[config.mk]
export PLATFORM = asap7
export DESIGN_NAME = writeback_queue
export DESIGN_NICKNAME = d
export VERILOG_FILES = /design/src/rtl/writeback_queue.sv
export SDC_FILE = /design/constraint.sdc
export NUM_CORES = 1
export LEC_CHECK = 0
export BUFFER_PORTS_ARGS = -buffer_cell BUFx4_ASAP7_75t_R
export CORE_ASPECT_RATIO = 0.5
export CORE_MARGIN = 3
export CORE_UTILIZATION = 60
export CORNER = TC
export DETAILED_ROUTE_END_ITERATION = 16
export PLACE_DENSITY = 0.82
export SYNTH_ARGS = -nofsm -noshare
export SYNTH_HDL_FRONTEND = slang
export SYNTH_SLANG_ARGS = --single-unit
[constraint.sdc]
# times in ps, capacitances in fF
create_clock -name clk -period 912 [get_ports clk]
set_clock_uncertainty 10 [all_clocks]
set_input_delay 45.6 -clock clk [delete_from_list [all_inputs] [get_ports clk]]
set_output_delay 45.6 -clock clk [all_outputs]
set_load 1 [all_outputs]
[src/rtl/writeback_queue.sv]
// Writeback queue: merges ALU and load results into one register-file write per
// cycle, with youngest-match forwarding and a sticky overflow flag.
module writeback_queue #(
   parameter int DEPTH = 4
) (
   input  logic                     clk,
   input  logic                     rst,
   input  logic                     alu_valid,
   input  logic [4:0]               alu_rd,
   input  logic [31:0]              alu_data,
   input  logic                     mem_valid,
   input  logic [4:0]               mem_rd,
   input  logic [31:0]              mem_data,
   output logic                     in_ready,
   output logic                     write_reg,
   output logic [4:0]               write_reg_addr,
   output logic [31:0]              write_reg_data,
   input  logic [4:0]               fwd_addr,
   output logic                     fwd_hit,
   output logic [31:0]              fwd_data,
   output logic [$clog2(DEPTH):0]   count,
   output logic                     overflow
);

   localparam int PTR_W = $clog2(DEPTH);
   localparam int CNT_W = PTR_W + 1;

   logic [PTR_W-1:0] head_q, head_d;
   logic [PTR_W-1:0] tail_q, tail_d;
   logic [CNT_W-1:0] count_q, count_d;
   logic             overflow_q, overflow_d;
   logic [4:0]       rd_q   [DEPTH];
   logic [4:0]       rd_d   [DEPTH];
   logic [31:0]      data_q [DEPTH];
   logic [31:0]      data_d [DEPTH];

   logic             mem_en, alu_en, empty;
   logic [PTR_W-1:0] wr_ptr, fwd_idx;
   logic [CNT_W-1:0] enq_n, deq_n;

   assign empty          = (count_q == '0);
   assign in_ready       = (CNT_W'(DEPTH) - count_q) >= CNT_W'(2);
   assign write_reg      = !empty;
   assign write_reg_addr = empty ? '0 : rd_q[head_q];
   assign write_reg_data = empty ? '0 : data_q[head_q];
   assign count          = count_q;
   assign overflow       = overflow_q;

   assign mem_en = mem_valid && (mem_rd != '0);
   assign alu_en = alu_valid && (alu_rd != '0);

   // mem is written first so the ALU entry lands in the younger slot
   always_comb begin
      rd_d       = rd_q;
      data_d     = data_q;
      wr_ptr     = tail_q;
      enq_n      = '0;
      deq_n      = empty ? '0 : CNT_W'(1);
      overflow_d = overflow_q;
      if (in_ready) begin
         if (mem_en) begin
            rd_d[wr_ptr]   = mem_rd;
            data_d[wr_ptr] = mem_data;
            wr_ptr         = wr_ptr + PTR_W'(1);
            enq_n          = enq_n + CNT_W'(1);
         end
         if (alu_en) begin
            rd_d[wr_ptr]   = alu_rd;
            data_d[wr_ptr] = alu_data;
            wr_ptr         = wr_ptr + PTR_W'(1);
            enq_n          = enq_n + CNT_W'(1);
         end
      end else if (mem_en || alu_en) begin
         overflow_d = 1'b1;
      end
      tail_d  = wr_ptr;
      head_d  = empty ? head_q : head_q + PTR_W'(1);
      count_d = count_q + enq_n - deq_n;
   end

   // Oldest-to-youngest scan; the last match wins, so the youngest write forwards
   always_comb begin
      fwd_hit  = 1'b0;
      fwd_data = '0;
      fwd_idx  = head_q;
      for (int unsigned i = 0; i < DEPTH; i++) begin
         fwd_idx = head_q + PTR_W'(i);
         if ((CNT_W'(i) < count_q) && (fwd_addr != '0) && (rd_q[fwd_idx] == fwd_addr)) begin
            fwd_hit  = 1'b1;
            fwd_data = data_q[fwd_idx];
         end
      end
   end

   always_ff @(posedge clk or posedge rst) begin
      if (rst) begin
         head_q     <= '0;
         tail_q     <= '0;
         count_q    <= '0;
         overflow_q <= 1'b0;
         for (int unsigned i = 0; i < DEPTH; i++) begin
            rd_q[i]   <= '0;
            data_q[i] <= '0;
         end
      end else begin
         head_q     <= head_d;
         tail_q     <= tail_d;
         count_q    <= count_d;
         overflow_q <= overflow_d;
         rd_q       <= rd_d;
         data_q     <= data_d;
      end
   end

endmodule
[asap7_excerpts/config.mk]
# Some lines of asap7/config.mk
# A value set with ?= is a default, which the design's own settings replace.
export DONT_USE_CELLS          = *x1p*_ASAP7* *xp*_ASAP7*
export DONT_USE_CELLS          += SDF* ICG*
export IO_PLACER_H             ?= M4
export IO_PLACER_V             ?= M5
export MIN_ROUTING_LAYER       ?= M2
export MIN_CLK_ROUTING_LAYER   ?= M4
export MAX_ROUTING_LAYER       ?= M7
[asap7_excerpts/tech.lef]
# Some lines of asap7/lef/asap7_tech_1x_201209.lef
LAYER M1
  TYPE ROUTING ;
  DIRECTION VERTICAL ;
  PITCH 0.036 ;
  WIDTH 0.018 ;
END M1
LAYER M2
  TYPE ROUTING ;
  DIRECTION HORIZONTAL ;
  WIDTH 0.018 ;
  PITCH 0.045 0.036 ;
END M2
LAYER M3
  TYPE ROUTING ;
  DIRECTION VERTICAL ;
  PITCH 0.036 ;
  WIDTH 0.018 ;
END M3
LAYER M4
  TYPE ROUTING ;
  DIRECTION HORIZONTAL ;
  PITCH 0.048 ;
  WIDTH 0.024 ;
END M4
LAYER M5
  TYPE ROUTING ;
  DIRECTION VERTICAL ;
  PITCH 0.048 ;
  WIDTH 0.024 ;
END M5
LAYER M6
  TYPE ROUTING ;
  DIRECTION HORIZONTAL ;
  PITCH 0.064 ;
  WIDTH 0.032 ;
END M6
LAYER M7
  TYPE ROUTING ;
  DIRECTION VERTICAL ;
  PITCH 0.064 ;
  WIDTH 0.032 ;
  TYPE ROUTING ;
  DIRECTION VERTICAL ;
END M7
# Some lines of asap7/lef/asap7sc7p5t_28_R_1x_220121a.lef
SITE asap7sc7p5t
  CLASS CORE ;
  SIZE 0.054 BY 0.270 ;
END asap7sc7p5t
[asap7_excerpts/setRC.tcl]
# Some lines of asap7/setRC.tcl
# Resistance in kohm and capacitance in fF, per um of wire. Final timing uses extracted values instead.
set_layer_rc -layer M2 -resistance 4.62311E-02 -capacitance 1.84542E-01
set_layer_rc -layer M3 -resistance 3.63251E-02 -capacitance 1.53955E-01
set_layer_rc -layer M4 -resistance 2.03083E-02 -capacitance 1.89434E-01
set_layer_rc -layer M5 -resistance 1.93005E-02 -capacitance 1.71593E-01
set_layer_rc -layer M6 -resistance 1.18619E-02 -capacitance 1.76146E-01
set_layer_rc -layer M7 -resistance 1.25311E-02 -capacitance 1.47030E-01
set_wire_rc -signal -resistance 3.23151E-02 -capacitance 1.73323E-01
set_wire_rc -clock -resistance 5.13971E-02 -capacitance 1.44549E-01
[asap7_excerpts/cells.lib]
/* Parts of the Liberty data used for synthesis and timing (excerpt, values as in the source).
   Cells: for some kinds of gate, the type with the most total area after synthesis of run 1. Some
   cells of the worst setup path after layout of run 1 are included. Delay tables are given for some
   arcs of that path, cut to the rows and columns near its slews and loads. Of an arc's conditions,
   only those that set its delay on the path are kept. Units and nominal conditions, the same in
   each file, are given once. Other cells, attributes and tables are omitted. */
/* asap7/lib/NLDM/asap7sc7p5t_AO_RVT_TT_nldm_211120.lib.gz */
library (asap7sc7p5t_AO_RVT_TT_nldm_211120) {
  delay_model : table_lookup;
  capacitive_load_unit (1,ff);
  leakage_power_unit : "1pW";
  time_unit : "1ps";
  voltage_unit : "1V";
  input_threshold_pct_fall : 50;
  input_threshold_pct_rise : 50;
  nom_temperature : 25;
  nom_voltage : 0.7;
  output_threshold_pct_fall : 50;
  output_threshold_pct_rise : 50;
  slew_lower_threshold_pct_fall : 10;
  slew_lower_threshold_pct_rise : 10;
  slew_upper_threshold_pct_fall : 90;
  slew_upper_threshold_pct_rise : 90;
  operating_conditions (PVT_0P7V_25C) {
    process : 1;
    temperature : 25;
    voltage : 0.7;
  }
  cell (AO22x1_ASAP7_75t_R) {
    area : 0.13122;
    leakage_power () {
      value : 109.675;
    }
    pin (Y) {
      direction : output;
      function : "(A1 * A2) + (B1 * B2)";
      max_capacitance : 46.08;
    }
    pin (A1) {
      direction : input;
      capacitance : 0.373286;
    }
    pin (A2) {
      direction : input;
      capacitance : 0.408576;
    }
    pin (B1) {
      direction : input;
      capacitance : 0.396932;
    }
    pin (B2) {
      direction : input;
      capacitance : 0.423442;
    }
  }
}
/* asap7/lib/NLDM/asap7sc7p5t_INVBUF_RVT_TT_nldm_220122.lib.gz */
library (asap7sc7p5t_INVBUF_RVT_TT_nldm_211120) {
  lu_table_template (delay_template_7x7_x1) {
    variable_1 : input_net_transition;
    variable_2 : total_output_net_capacitance;
  }
  cell (BUFx4_ASAP7_75t_R) {
    area : 0.10206;
    pin (Y) {
      direction : output;
      function : "A";
      max_capacitance : 184.32;
      timing () {
        related_pin : "A";
        timing_sense : positive_unate;
        timing_type : combinational;
        cell_rise (delay_template_7x7_x1) {
          index_1 ("40, 80");
          index_2 ("2.88, 5.76, 11.52");
          values ( \
            "35.6106, 39.4194, 45.9622", \
            "45.6689, 49.6695, 56.3117" \
          );
        }
      }
    }
    pin (A) {
      direction : input;
      capacitance : 0.538751;
    }
  }
}
/* asap7/lib/NLDM/asap7sc7p5t_OA_RVT_TT_nldm_211120.lib.gz */
library (asap7sc7p5t_OA_RVT_TT_nldm_211120) {
  lu_table_template (delay_template_7x7_x1) {
    variable_1 : input_net_transition;
    variable_2 : total_output_net_capacitance;
  }
  cell (OA211x2_ASAP7_75t_R) {
    area : 0.11664;
    leakage_power () {
      value : 158.446;
    }
    pin (Y) {
      direction : output;
      function : "(A1 * B * C) + (A2 * B * C)";
      max_capacitance : 92.16;
      timing () {
        related_pin : "C";
        timing_sense : positive_unate;
        timing_type : combinational;
        when : "(A1 * A2 * B)";
        cell_fall (delay_template_7x7_x1) {
          index_1 ("80, 160, 320");
          index_2 ("1.44, 2.88");
          values ( \
            "64.0913, 68.2256", \
            "86.499, 91.0953", \
            "118.42, 123.889" \
          );
        }
      }
    }
    pin (A1) {
      direction : input;
      capacitance : 0.488092;
    }
    pin (A2) {
      direction : input;
      capacitance : 0.516908;
    }
    pin (B) {
      direction : input;
      capacitance : 0.393812;
    }
    pin (C) {
      direction : input;
      capacitance : 0.404454;
    }
  }
}
/* asap7/lib/NLDM/asap7sc7p5t_SEQ_RVT_TT_nldm_220123.lib */
library (asap7sc7p5t_SEQ_RVT_TT_nldm_220123) {
  lu_table_template (delay_template_7x7) {
    variable_1 : input_net_transition;
    variable_2 : total_output_net_capacitance;
  }
  cell (DFFASRHQNx1_ASAP7_75t_R) {
    area : 0.37908;
    leakage_power () {
      value : 288.555;
    }
    pin (QN) {
      direction : output;
      function : "IQN";
      max_capacitance : 46.08;
      timing () {
        related_pin : "CLK";
        timing_sense : non_unate;
        timing_type : rising_edge;
        cell_fall (delay_template_7x7) {
          index_1 ("5, 10, 20, 40");
          index_2 ("1.44, 2.88, 5.76");
          values ( \
            "58.133, 67.2161, 80.6453", \
            "59.8579, 68.9454, 82.3745", \
            "63.2169, 72.3062, 85.7377", \
            "68.8819, 77.9739, 91.4094" \
          );
        }
      }
    }
    pin (CLK) {
      direction : input;
      capacitance : 0.462899;
    }
    pin (D) {
      direction : input;
      capacitance : 0.561679;
    }
    pin (RESETN) {
      direction : input;
      capacitance : 0.73979;
    }
    pin (SETN) {
      direction : input;
      capacitance : 1.07945;
    }
    ff (IQN,IQNN) {
      clear : "!SETN";
      clocked_on : "CLK";
      next_state : "!D";
      preset : "!RESETN";
    }
  }
}
/* asap7/lib/NLDM/asap7sc7p5t_SIMPLE_RVT_TT_nldm_211120.lib.gz */
library (asap7sc7p5t_SIMPLE_RVT_TT_nldm_211120) {
  lu_table_template (delay_template_7x7_x1) {
    variable_1 : input_net_transition;
    variable_2 : total_output_net_capacitance;
  }
  cell (AND4x1_ASAP7_75t_R) {
    area : 0.10206;
    pin (Y) {
      direction : output;
      function : "(A * B * C * D)";
      max_capacitance : 46.08;
      timing () {
        related_pin : "C";
        timing_sense : positive_unate;
        timing_type : combinational;
        cell_rise (delay_template_7x7_x1) {
          index_1 ("10, 20, 40");
          index_2 ("1.44, 2.88, 5.76");
          values ( \
            "34.2981, 41.2794, 53.57", \
            "36.1195, 43.0939, 55.3747", \
            "39.5005, 46.5106, 58.8373" \
          );
        }
      }
    }
    pin (A) {
      direction : input;
      capacitance : 0.59462;
    }
    pin (B) {
      direction : input;
      capacitance : 0.552521;
    }
    pin (C) {
      direction : input;
      capacitance : 0.549304;
    }
    pin (D) {
      direction : input;
      capacitance : 0.567779;
    }
  }
  cell (NAND2x1_ASAP7_75t_R) {
    area : 0.08748;
    leakage_power () {
      value : 91.2355;
    }
    pin (Y) {
      direction : output;
      function : "(!A) + (!B)";
      max_capacitance : 46.08;
    }
    pin (A) {
      direction : input;
      capacitance : 0.990183;
    }
    pin (B) {
      direction : input;
      capacitance : 0.990331;
    }
  }
  cell (NAND3x1_ASAP7_75t_R) {
    area : 0.16038;
    pin (Y) {
      direction : output;
      function : "(!A) + (!B) + (!C)";
      max_capacitance : 46.08;
      timing () {
        related_pin : "C";
        timing_sense : negative_unate;
        timing_type : combinational;
        cell_rise (delay_template_7x7_x1) {
          index_1 ("160, 320");
          index_2 ("0.72, 1.44");
          values ( \
            "51.4997, 57.6009", \
            "73.8388, 82.1923" \
          );
        }
      }
    }
    pin (A) {
      direction : input;
      capacitance : 1.29358;
    }
    pin (B) {
      direction : input;
      capacitance : 1.26033;
    }
    pin (C) {
      direction : input;
      capacitance : 1.208;
    }
  }
  cell (NOR2x2_ASAP7_75t_R) {
    area : 0.1458;
    pin (Y) {
      direction : output;
      function : "(!A * !B)";
      max_capacitance : 92.16;
      timing () {
        related_pin : "B";
        timing_sense : negative_unate;
        timing_type : combinational;
        cell_fall (delay_template_7x7_x1) {
          index_1 ("160, 320");
          index_2 ("23.04, 46.08");
          values ( \
            "94.2054, 136.107", \
            "127.333, 184.934" \
          );
        }
      }
    }
    pin (A) {
      direction : input;
      capacitance : 1.93079;
    }
    pin (B) {
      direction : input;
      capacitance : 2.05083;
    }
  }
}
# == Word-level counts from Yosys, hierarchy flattened ==
# Index checks and enable logic that the tools add are counted.
# word_totals
register_bits,156
input_bits,83
# classes
add_sub_neg,9
magnitude_cmp,13
eq_ne,4
muxes,60
n_bitwise,7
reduce_logical,19
# ops
cell,n
$mux W32,15
$mux W128,3
$bmux W32 S2,4
$bwmux W128,2
$demux W32 S2,2
$mux W20,3
$mux W5,11
$bmux W5 S2,4
$bwmux W20,2
$demux W5 S2,2
$eq A5 B5 Y1,4
$ge A3 B3 Y1 const B,6
$not A2 Y3,6
$reduce_bool A5 Y1,3
$logic_and A1 B1 Y1,12
$mux W3,3
$add A2 B1 Y2 const B,3
$lt A1 B3 Y1 const A,2
$lt A2 B3 Y1 const A,2
$lt A3 B1 Y1 const B,2
$mux W1,6
$mux W2,3
$add A2 B2 Y2 const B,2
$add A3 B1 Y3 const B,1
9 further kinds,9

# == Longest topological paths before layout ==
# Gate-level depths: netlist of run 1.
# logic_depth
word_depth,11
ltp_mapped,11

# == Least setup slack after synthesis of run 1 ==
# Ideal clock, no wire load.
# synth_timing
path_type,flip-flop to output port
from,register head_q[1]
to,output fwd_data[21]
t_arrival_ps,340.7
path_slack_ps,515.7
stages_incl_launch_ff,11
path_cell_list,DFFASRHQNx1 BUFx6f BUFx6f OA211x2 OA21x2 OR4x1 OR5x1 BUFx3 BUFx3 OA31x2 AOI221x1
# synth_between
elab_chain_len,10
word_cells_on_any_way,43
cone_classes,3 x add/sub; 4 x eq/ne; 28 x mux; 4 x bitwise; 4 x reduce/logical
# synth_lines
element,line,rtl
from (decl),28,"logic [PTR_W-1:0] head_q, head_d;"
from (signal assigned),97,head_q <= '0;
from (signal assigned),106,head_q <= head_d;
$add A2 B1 Y2 / $not A2 Y3 (equally long branches),"87, 88, 90",
$not A2 Y3 (not written as such) / $bmux W5 S2 (equally long branches),"88, 90",
$bmux W5 S2 / $mux W5 (equally long branches),88,if ((CNT_W'(i) < count_q) && (fwd_addr != '0) && (rd_q[fwd_idx] == fwd_addr)) begin
$mux W5 (not written as such),88,
$mux W5 (not written as such) / $eq A5 B5 Y1 (equally long branches),88,
$eq A5 B5 Y1 / $logic_and A1 B1 Y1 (equally long branches),88,
$logic_and A1 B1 Y1 / $mux W32 (equally long branches),88,
$mux W32 (2 in a row),88,
$mux W32 (*),88,
to (decl),20,"output logic [31:0] fwd_data,"
# Every way passes the cells marked *; elsewhere a longest branch is shown, timed or not. The select of a mux whose other input is x is not followed.

# == Final worst setup path of run 1 ==
# layout_timing
from,register head_q[0]
to,output fwd_hit
# layout_between
elab_chain_len,10
word_cells_on_any_way,31
cone_classes,3 x add/sub; 4 x eq/ne; 16 x mux; 4 x bitwise; 4 x reduce/logical
# layout_lines
element,line,rtl
$add A2 B1 Y2 / $not A2 Y3 (equally long branches),"87, 88",
$not A2 Y3 (not written as such) / $bmux W5 S2 (equally long branches),88,
$bmux W5 S2 / $mux W5 (equally long branches),88,
$mux W5 (not written as such),88,
$mux W5 (not written as such) / $eq A5 B5 Y1 (equally long branches),88,
$eq A5 B5 Y1 / $logic_and A1 B1 Y1 (equally long branches),88,
$logic_and A1 B1 Y1 / $mux W1 (equally long branches),88,
$mux W1 (2 in a row),88,
$mux W1 (*),88,
to (decl),19,"output logic fwd_hit,"
# Marked as above.

# == Cells and area after synthesis of run 1, for the excerpt's cell types ==
# synth_cells_by_type
cell,n,area_um2
DFFASRHQNx1,156,59.136
OA211x2,187,21.812
AO22x1,149,19.552
NAND2x1,127,11.110
NAND3x1,2,0.321
NOR2x2,1,0.146
AND4x1,1,0.102
other types (33),1020,101.929
all cells,1643,214.107

# == Slew, load and delay along the final worst setup path of run 1 ==
# Extracted parasitics: loads include the wires, and delays are computed at the effective capacitance, not at the whole load.
# layout_path_start
path_type,flip-flop to output port
launch_clock_arrival_ps,79.8
# layout_arcs
cell,arc,edges,wire_delay_in_ps,in_slew_ps,fanout,output_load_fF,cell_delay_ps
DFFASRHQNx1,CLK to QN,rise to fall,0.0,13.4,2,2.24,65.9
BUFx3,A to Y,fall to fall,0.2,34.3,71,55.84,74.2
BUFx10,A to Y,fall to fall,1.0,149.6,148,120.44,77.0
OA211x2,C to Y,fall to fall,4.9,112.9,2,1.69,74.0
OAI21x1,A2 to Y,fall to rise,0.1,20.3,1,0.68,14.0
AND4x1,C to Y,rise to rise,0.1,16.7,2,1.69,36.7
AND4x2,C to Y,rise to rise,0.1,23.1,33,33.32,105.9
NOR2x2,B to Y,rise to fall,4.4,164.0,33,39.90,117.9
NAND3x1,C to Y,fall to rise,7.1,183.1,1,0.71,54.6
BUFx4,A to Y,rise to rise,0.1,50.3,1,1.41,36.2
# layout_path_end
t_arrival_ps,754.5
t_required_ps,856.4
path_slack_ps,101.9

==> impl_metrics.json, run 1 <==
{
  "core_um2": 346,
  "crit_path_end_kind": "output pin",
  "h-tree-depth": 4,
  "synthCells": 1643,
  "pin_count": 159,
  "power.density_nw_per_um2": 9500,
  "yosys_warnings": 1,
  "cts.clk_slew.worst_paths_ps": 15,
  "power.total_mw": 2.34,
  "dieArea_um2": 633,
  "hold_violations": 1,
  "reg2reg_depth": 8,
  "place_hpwl_mm": 3.85,
  "n_antenna_cell": 0,
  "ctsResizeCount": 0,
  "wl_per_cell_um": 3.07,
  "critPathArrivalTime_ps": 754,
  "area_growth_pct": 15.2,
  "violations": "negative hold slack",
  "fin_nets": 2042,
  "fillers": 1716,
  "grt_pass1_wl_mm": 9.46,
  "io_buffers": 158,
  "status": "finished with violations",
  "regToRegEndpoint": "data_q[9]$_DFFE_PP0P_",
  "timing.rr.start": "count[2]$_DFF_PP0_",
  "power.leakage_nw": 183,
  "clk_latency_ps": 82,
  "slew_violations": 0,
  "fin_crit_sh": 0.888,
  "cp_max_fo": 148,
  "cap_violations": 0,
  "drt_iter0_markers": 497,
  "cts_hold_buf": 139,
  "synth.distinct_cells": 40,
  "ys_seq_area_frac": 0.276,
  "setup_tns_ps": 0,
  "initial_core_util": 0.619,
  "globalRouteOverflowTotal": 0,
  "min_period_ps": 810,
  "reg2reg_slack_ps": 355,
  "firstDrtPassIters": 4,
  "die_w_um": 32.7,
  "cp.required_ps": 856,
  "grt_pass1_vias": 17200,
  "gp_congestion": 0.585,
  "hold_slack_ps": -0.255,
  "ir_drop_v": 0.00487,
  "startpoint": "head_q[0]$_DFFE_PP0N_",
  "crit_type": "reg2out",
  "worst-slew-pin-transition_ps": 295,
  "crit_path_start_kind": "flop",
  "postCtsSetupRepairBufs": 0,
  "drc": 0,
  "clkSinkCount": 156,
  "syn_area_per_cell_um2": 0.130,
  "final_util": 0.714,
  "mappedNetlistArea_um2": 214,
  "grt.total_usage": 0.118,
  "routed_wl_mm": 6.42,
  "dieHeight_um": 19.4,
  "cts_buffer_depth": 2,
  "synth_seq_cells": 156,
  "row_count": 48,
  "grt_max_degree": 155,
  "slew_headroom": 0.0770,
  "drive_above_1_share": 0.383,
  "fmax_mhz": 1230,
  "numCtsBuffers": 17,
  "vias_per_cell": 9.09,
  "rsz0062_at_grt": "false",
  "cts_root_buffer": "BUFx8",
  "setup_viol": 0,
  "min-delay-path-class": "in2async",
  "drt.antenna.violating_nets": 0,
  "cts_tree": "built",
  "vias": 19000
}
[placed cells by master (no fill, tap or decap), types with 27 or more instances in the layout]
cell type	n
OA211x2	187
BUFx4	158
INVx1	157
DFFASRHQNx1	156
TIEHIx1	156
AO22x1	149
BUFx2	139
NAND2x1	127
NOR2x1	99
OA21x2	89
AOI22x1	75
OAI22x1	75
AO21x1	71
AND2x2	63
AOI21x1	38
OR4x1	34
OA31x2	32
AOI211x1	27
[Yosys cell counts (all sizes together)]
cell type / instances / area (um2)
OA211: 187 / 21.8
BUF: 181 / 14.6
INV: 161 / 7.04
DFFASRHQN: 156 / 59.1
AO22: 150 / 19.7
NAND2: 129 / 11.4
NOR2: 100 / 8.81
OA21: 89 / 9.08
AOI22: 75 / 10.9
OAI22: 75 / 10.9
AO21: 72 / 6.30
AND2: 63 / 5.51
AOI21: 38 / 4.43
OR4: 34 / 3.47
OA31: 32 / 7.00
AOI211: 27 / 4.72
OAI21: 13 / 1.52
OR3: 13 / 1.14
XNOR2: 13 / 2.08
AND3: 12 / 1.05
AOI221: 5 / 1.02
AND4: 3 / 0.335
OR5: 3 / 0.350
AND5: 2 / 0.233
NAND3: 2 / 0.321
OR2: 2 / 0.175
AO221: 1 / 0.146
FA: 1 / 0.204
MAJ: 1 / 0.131
NOR3: 1 / 0.292
TIEHI: 1 / 0.0437
XOR2: 1 / 0.160
[area by class of cell]
type | count | area [um2] | share of cell area
timing repair buffer | 322 | 29.2 | 0.118
sequential | 156 | 59.1 | 0.240
clock buffer | 19 | 5.69 | 0.0230
tie | 156 | 6.82 | 0.0277
multi-input combinational | 1144 | 133 | 0.540
tap | 121 | 3.53 | 0.0143
inverter | 161 | 7.14 | 0.0290
clock inverter | 13 | 1.94 | 0.00786
[state kept, by name, indices dropped and copies added, names as in the netlist]
register  cells
count         3
data_q      128
head_q        2
overflow      1
rd_q         20
tail_q        2
[worst max-delay path by stage]
stage,to,depth (start not counted)
after global placement,fwd_hit,9
after detailed placement,fwd_hit,9
after global routing,fwd_hit,9
final,fwd_hit,9
after floorplan,count[0]$_DFF_PP0_,1
after CTS,fwd_hit,9
[logic make-up (layout without fill, tap and decap cells)]
group           after synthesis  count (layout)  synth area share
compound gates              764             764             0.456
xor+xnor                     14              14            0.0105
fa+ha+maj                     2               2           0.00157
buf+inv                     342             515             0.101
flops                       156             156             0.276
other cells                   1             156          0.000204
simple gates                364             364             0.155
[power by group]
group          internal [mW]  switching, mW
logic                  0.759          0.893
registers              0.349         0.0990
clock network          0.140          0.103
total                   1.25           1.09
[stage by stage]
step	instance area, um2	cells	worst slack [ps]
global route	247	2092	76.7
CTS	246	2091	99.8
floorplan	221	1798	433
detailed placement	229	1920	191
global placement	229	1920	201
finish	247	2092	102
[routing by layer]
layer,global-route usage,wire length [um],share of wire
M7,0,0,0
M6,0,0,0
M5,0.0315,293,0.046
M4,0.0370,1080,0.17
M3,0.255,3220,0.50
M2,0.244,1820,0.28
[critical path, stage by stage, from the launching register on]
cell         delay, ps
DFFASRHQNx1         66
BUFx3               74
BUFx10              77
OA211x2             74
OAI21x1             14
AND4x1              37
AND4x2             106
NOR2x2             118
NAND3x1             55
BUFx4               36
No activity file was read; power rests on OpenSTA's default activity.
==> inputs of run 2 (changes only) <==
--- a/config.mk
+++ b/config.mk
@@ -10,7 +10,9 @@
 export CORE_MARGIN = 3
 export CORE_UTILIZATION = 60
 export CORNER = TC
+export CTS_BUF_LIST = BUFx16f_ASAP7_75t_R
 export DETAILED_ROUTE_END_ITERATION = 16
+export GPL_TIMING_DRIVEN = 0
 export PLACE_DENSITY = 0.82
 export SYNTH_ARGS = -nofsm -noshare
 export SYNTH_HDL_FRONTEND = slang
==> run 2 against run 1 <==
  * The run now ends clean
  * Hold slack improved by 1.5 ps
  * Sequential share of layout area fell by 0.24 points
  * Flip-flop and latch count stayed put
  * Die area unchanged
  * First-iteration DRC count decreased by 5.2%
  * Combinational power is 8% higher
  * Maximum frequency rose by 39%
  * Global-route usage up 1.6 points
  * Routed wire length rose by 14%
  * Largest cell class unchanged
  * Total power rose by 5.3%
  * Register-to-register slack better by 110 ps
==> impl_metrics.json, run 2 (synthesis results as in run 1) <==
{
  "power.leakage_nw": 188,
  "dp_slack_ps": 416,
  "grt_pass1_wl_mm": 10.4,
  "layout_commonest_cell": "OA211x2",
  "min_period_ps": 583,
  "grt_pass1_vias": 17000,
  "cp.required_ps": 856,
  "fin_nets": 2074,
  "fin_crit_sh": 0.639,
  "clk_latency_ps": 68,
  "core_um2": 346,
  "ir_drop_v": 0.00381,
  "dieHeight_um": 19.4,
  "hold_path_depth": 3,
  "vias_per_cell": 9.33,
  "crit_path_end_kind": "output pin",
  "hold_slack_ps": 1.20,
  "power.density_nw_per_um2": 9900,
  "dr_wl_m4_mm": 1.53,
  "drive_above_1_share": 0.389,
  "row_count": 48,
  "die_w_um": 32.7,
  "drc": 0,
  "regToRegEndpoint": "data_q[74]$_DFFE_PP0P_",
  "final_cell_mix": "OA211x2, INVx1, BUFx2, DFFASRHQNx1, TIEHIx1",
  "vias": 19800,
  "top_register": "data_q",
  "timing.rr.start": "count[2]$_DFF_PP0_",
  "min-delay-path-class": "in2reg",
  "use_m2": 0.299,
  "cpMostUsedCell": "BUFx2",
  "place_hpwl_mm": 5.36,
  "wl_m3_mm": 3.18,
  "numCtsBuffers": 17,
  "drt.antenna.violating_nets": 0,
  "cts_buffer_depth": 2,
  "crit_chain": "BUFx2, BUFx2, BUFx3, BUFx2, BUFx2, BUFx3, BUFx2, AOI21x1, AND2x2, AOI211x1, BUFx4",
  "crit_type": "reg2out",
  "gp_congestion": 0.647,
  "area_growth_pct": 16.4,
  "cts_root_buffer": "BUFx16f",
  "cts.clk_slew.worst_paths_ps": 14,
  "wl_per_cell_um": 3.44,
  "drt_iter0_markers": 471,
  "worst-slew-pin-transition_ps": 150,
  "slew_violations": 0,
  "power_frac_seq": 0.184,
  "largest_reg_flops": 128,
  "slew_headroom": 0.531,
  "initial_core_util": 0.619,
  "reg2reg_slack_ps": 463,
  "cts_tree": "built",
  "cap_violations": 0,
  "n_antenna_cell": 0,
  "final_util": 0.721,
  "post-place-cells": 2075,
  "grt.total_usage": 0.134,
  "timing.final.ws_setup_ps": 329,
  "io_buffers": 154,
  "intPower_mw": 1.29,
  "fillers": 1934,
  "min_from": "alu_data[27]",
  "pwr-share-comb": 0.721,
  "switching_share": 0.478,
  "dieArea_um2": 633,
  "reg2reg_depth": 10,
  "clockPowerShare": 0.096,
  "globalRouteOverflowTotal": 0,
  "grt_max_degree": 54,
  "slowest_stage": "DFFASRHQNx1",
  "critPathArrivalTime_ps": 527,
  "status": "completed",
  "hold_violations": 0,
  "h-tree-depth": 4,
  "m2_length_mm": 2.16,
  "pin_count": 159,
  "max_stage_delay_ps": 63,
  "p_sw_mw": 1.18,
  "crit_path_start_kind": "flop",
  "setup_tns_ps": 0,
  "clkSinkCount": 156,
  "firstDrtPassIters": 4,
  "worstHoldEndpoint": "data_q[91]$_DFFE_PP0P_",
  "rsz0062_at_grt": "false",
  "cp_max_fo": 10,
  "fmax_mhz": 1720,
  "m3_usage": 0.248,
  "instances_no_fill": 2124,
  "setup_viol": 0,
  "gr-max-usage-layer": "M2",
  "m4_usage": 0.0642,
  "routed_wl_mm": 7.30
}
run 2: changes by cell type in the layout (fill, tap and decap cells not counted), moves of 3 or more:
cell and change:
BUFx2 +19, BUFx4 -4, BUFx3 +11, BUFx6f +3
INVx1 +6
run 2: area by class of cell:
| cell class | count | area, um2 | share of cell area |
|---|---|---|---|
| clock buffers | 17 | 5.45 | 0.0219 |
| repair buffers | 173 | 17.8 | 0.0715 |
| inverters | 161 | 7.09 | 0.0284 |
| multi-input cells | 1144 | 133 | 0.535 |
| plain buffers | 181 | 14.6 | 0.0587 |
| tie cells | 156 | 6.82 | 0.0274 |
| clock inverters | 15 | 1.47 | 0.00591 |
| well taps | 121 | 3.53 | 0.0142 |
| flip-flops and latches | 156 | 59.1 | 0.237 |
run 2: routing by layer:
layer	share of wire	vias up
M1	-	6572
M2	0.30	10500
M3	0.44	2396
M4	0.21	327
M5	0.057	20
M6	0.0021	0
M7	0	-
run 2: how the worst max path moves through the flow:
stage                     cells after the start                      end                  start  slack (ps)
after floorplan                               1       count[0]$_DFF_PP0_                    rst         433
after global placement                        2  data_q[105]$_DFFE_PP0P_                    rst         260
after detailed placement                     11             fwd_data[24]  head_q[0]$_DFFE_PP0N_         416
after CTS                                    11             fwd_data[24]  head_q[0]$_DFFE_PP0N_         345
after global routing                         11             fwd_data[24]  head_q[0]$_DFFE_PP0N_         325
final                                        11             fwd_data[30]  head_q[0]$_DFFE_PP0N_         329
run 2: what timing repair did:
action,in CTS,in global routing
hold buffers,17,0
setup buffers,0,0
endpoints found under the hold margin,18,0
gates resized for setup,0,0
run 2: critical path, delay by kind of cell, from the launching register on:
kind,cells,cell delay (ps)
simple gates,1,24
flops,1,63
compound gates,2,39
buf+inv,8,327
run 2: per-stage QoR:
stage               instance area, um2  power (mW)
floorplan                          221        1.77
global placement                   240        2.18
detailed placement                 241        2.19
CTS                                249        2.43
global route                       249        2.53
finish                             249        2.47
run 2: power by group through the flow:
| stage | registers (mW) | clock network (mW) | logic, mW |
|---|---|---|---|
| floorplan | 0.437 | 0 | 1.34 |
| CTS | 0.450 | 0.235 | 1.75 |
| detailed placement | 0.452 | 0 | 1.74 |
| finish | 0.453 | 0.236 | 1.78 |
| global route | 0.457 | 0.243 | 1.83 |
| global placement | 0.454 | 0 | 1.73 |
==> inputs of run 3 (changes only) <==
==> constraint.sdc (replaced) <==
# times in ps, capacitances in fF
create_clock -name clk -period 600 [get_ports clk]
set_clock_uncertainty 10 [all_clocks]
set_input_delay 30 -clock clk [delete_from_list [all_inputs] [get_ports clk]]
set_output_delay 30 -clock clk [all_outputs]
set_load 1 [all_outputs]
==> run 3 against run 2 <==
  * Total power increased by 54%
  * Register-to-register slack got worse by 320 ps
  * Clock power increased by 51%
  * Clock-buffer cell count unchanged
  * Non-clock buffer count increased by 110
  * Sequential share of layout area decreased by 0.74 points
  * Design area increased by 3.2%
  * Setup slack got worse by 290 ps
  * Largest power group unchanged
==> impl_metrics.json, run 3 (synthesis results as in run 1) <==
{
  "crit_type": "reg2out",
  "wl_per_cell_um": 3.31,
  "slew_headroom": 0.495,
  "grt_pass1_wl_mm": 10.6,
  "routed_wl_mm": 7.40,
  "dp_slack_ps": 119,
  "intPower_mw": 1.99,
  "globalRouteOverflowTotal": 0,
  "grt_pass1_vias": 17600,
  "slew_violations": 0,
  "min_period_ps": 565,
  "vias": 20300,
  "io_buffers": 154,
  "row_count": 48,
  "drc": 0,
  "dr_wl_m4_mm": 1.57,
  "cts_tree": "built",
  "reg2reg_slack_ps": 143,
  "clockPowerShare": 0.094,
  "switching_share": 0.476,
  "timing.final.ws_setup_ps": 35.4,
  "instances_no_fill": 2234,
  "hold_violations": 0,
  "wl_m3_mm": 3.26,
  "power.density_nw_per_um2": 14700,
  "gp_congestion": 0.647,
  "fmax_mhz": 1770,
  "top_register": "data_q",
  "drive_above_1_share": 0.421,
  "vias_per_cell": 9.08,
  "layout_commonest_cell": "BUFx2",
  "postCtsSetupRepairBufs": 0,
  "hold_slack_ps": 3.25,
  "power.leakage_nw": 197,
  "grt_max_degree": 54,
  "place_hpwl_mm": 5.36,
  "clkSinkCount": 156,
  "crit_path_end_kind": "output pin",
  "final_util": 0.744,
  "rsz0062_at_grt": "false",
  "firstDrtPassIters": 4,
  "initial_core_util": 0.619,
  "cts_root_buffer": "BUFx16f",
  "p_sw_mw": 1.81,
  "ctsResizeCount": 0,
  "critPathArrivalTime_ps": 525,
  "crit_path_start_kind": "flop",
  "drt_iter0_markers": 567,
  "h-tree-depth": 4,
  "drt.antenna.violating_nets": 0,
  "cp_max_fo": 10,
  "setup_viol": 0,
  "die_w_um": 32.7,
  "final_cell_mix": "BUFx2, OA211x2, INVx1, DFFASRHQNx1, TIEHIx1",
  "area_growth_pct": 20.1,
  "status": "completed",
  "cts_hold_buf": 126,
  "grt.total_usage": 0.136,
  "post-place-cells": 2075,
  "n_antenna_cell": 0,
  "cap_violations": 0,
  "numCtsBuffers": 17,
  "power_frac_seq": 0.182,
  "pwr-share-comb": 0.724,
  "cts_buffer_depth": 2,
  "cts.clk_slew.worst_paths_ps": 14,
  "dieArea_um2": 633,
  "core_um2": 346,
  "pin_count": 159,
  "largest_reg_flops": 128,
  "worst-slew-pin-transition_ps": 162,
  "min-delay-path-class": "in2reg",
  "cp.required_ps": 560,
  "fin_nets": 2184,
  "clk_latency_ps": 66,
  "dieHeight_um": 19.4,
  "m2_length_mm": 2.16,
  "ir_drop_v": 0.00583,
  "fin_crit_sh": 0.941
}
[run 3: changes by cell type in the layout (fill, tap and decap cells not counted), sizes merged]
cell  previous run  this run
BUF            371       481
[run 3: layer usage]
| layer | GRT usage | up-vias |
|---|---|---|
| M7 | 0 | - |
| M6 | 0 | 2 |
| M5 | 0.0402 | 17 |
| M4 | 0.0652 | 328 |
| M3 | 0.257 | 2453 |
| M2 | 0.300 | 10700 |
| M1 | - | 6792 |
[run 3: area by class of cell]
class | count | area, um2
Inverter | 161 | 7.09
Tap cell | 121 | 3.53
Clock inverter | 15 | 1.47
Sequential cell | 156 | 59.1
Multi-Input combinational cell | 1144 | 133
Tie cell | 156 | 6.82
Timing Repair Buffer | 283 | 25.9
Clock buffer | 17 | 5.45
Buffer | 181 | 14.6
Fill cell | 1846 | 88.5
[run 3: through the flow]
step           setup TNS [ps]  cell area (um2)  total power [mW]
2_1_floorplan               0              221              2.70
3_3_place_gp            -3127              240              3.31
3_5_place_dp                0              241              3.33
4_1_cts                     0              257              3.73
5_1_grt                     0              257              3.88
6_report                    0              257              3.79
[run 3: critical path: stages (launching register included)]
cell	delay [ps]
DFFASRHQNx1	62
BUFx2	36
BUFx2	39
BUFx3	38
BUFx2	40
BUFx2	45
BUFx3	40
BUFx2	53
AOI21x1	21
AND2x2	24
AOI211x1	18
BUFx4	31
[run 3: final timing paths]
path	cells after the start	endpoint	from
max	11	fwd_data[24]	head_q[0]$_DFFE_PP0N_
min	4	data_q[29]$_DFFE_PP0P_	mem_data[29]
max reg2reg	11	data_q[88]$_DFFE_PP0P_	count[2]$_DFF_PP0_
min reg2reg	1	data_q[1]$_DFFE_PP0P_	data_q[1]$_DFFE_PP0P_
max in group asynchronous	6	data_q[42]$_DFFE_PP0P_	rst
min in group asynchronous	4	overflow$_DFFE_PP0P_	rst
[run 3: power groups by stage]
stage	clock, mW	combinational (mW)	sequential (mW)
after floorplan	0	2.03	0.664
after global placement	0	2.62	0.689
after detailed placement	0	2.64	0.686
after CTS	0.357	2.69	0.684
after global routing	0.368	2.82	0.695
final	0.357	2.75	0.689
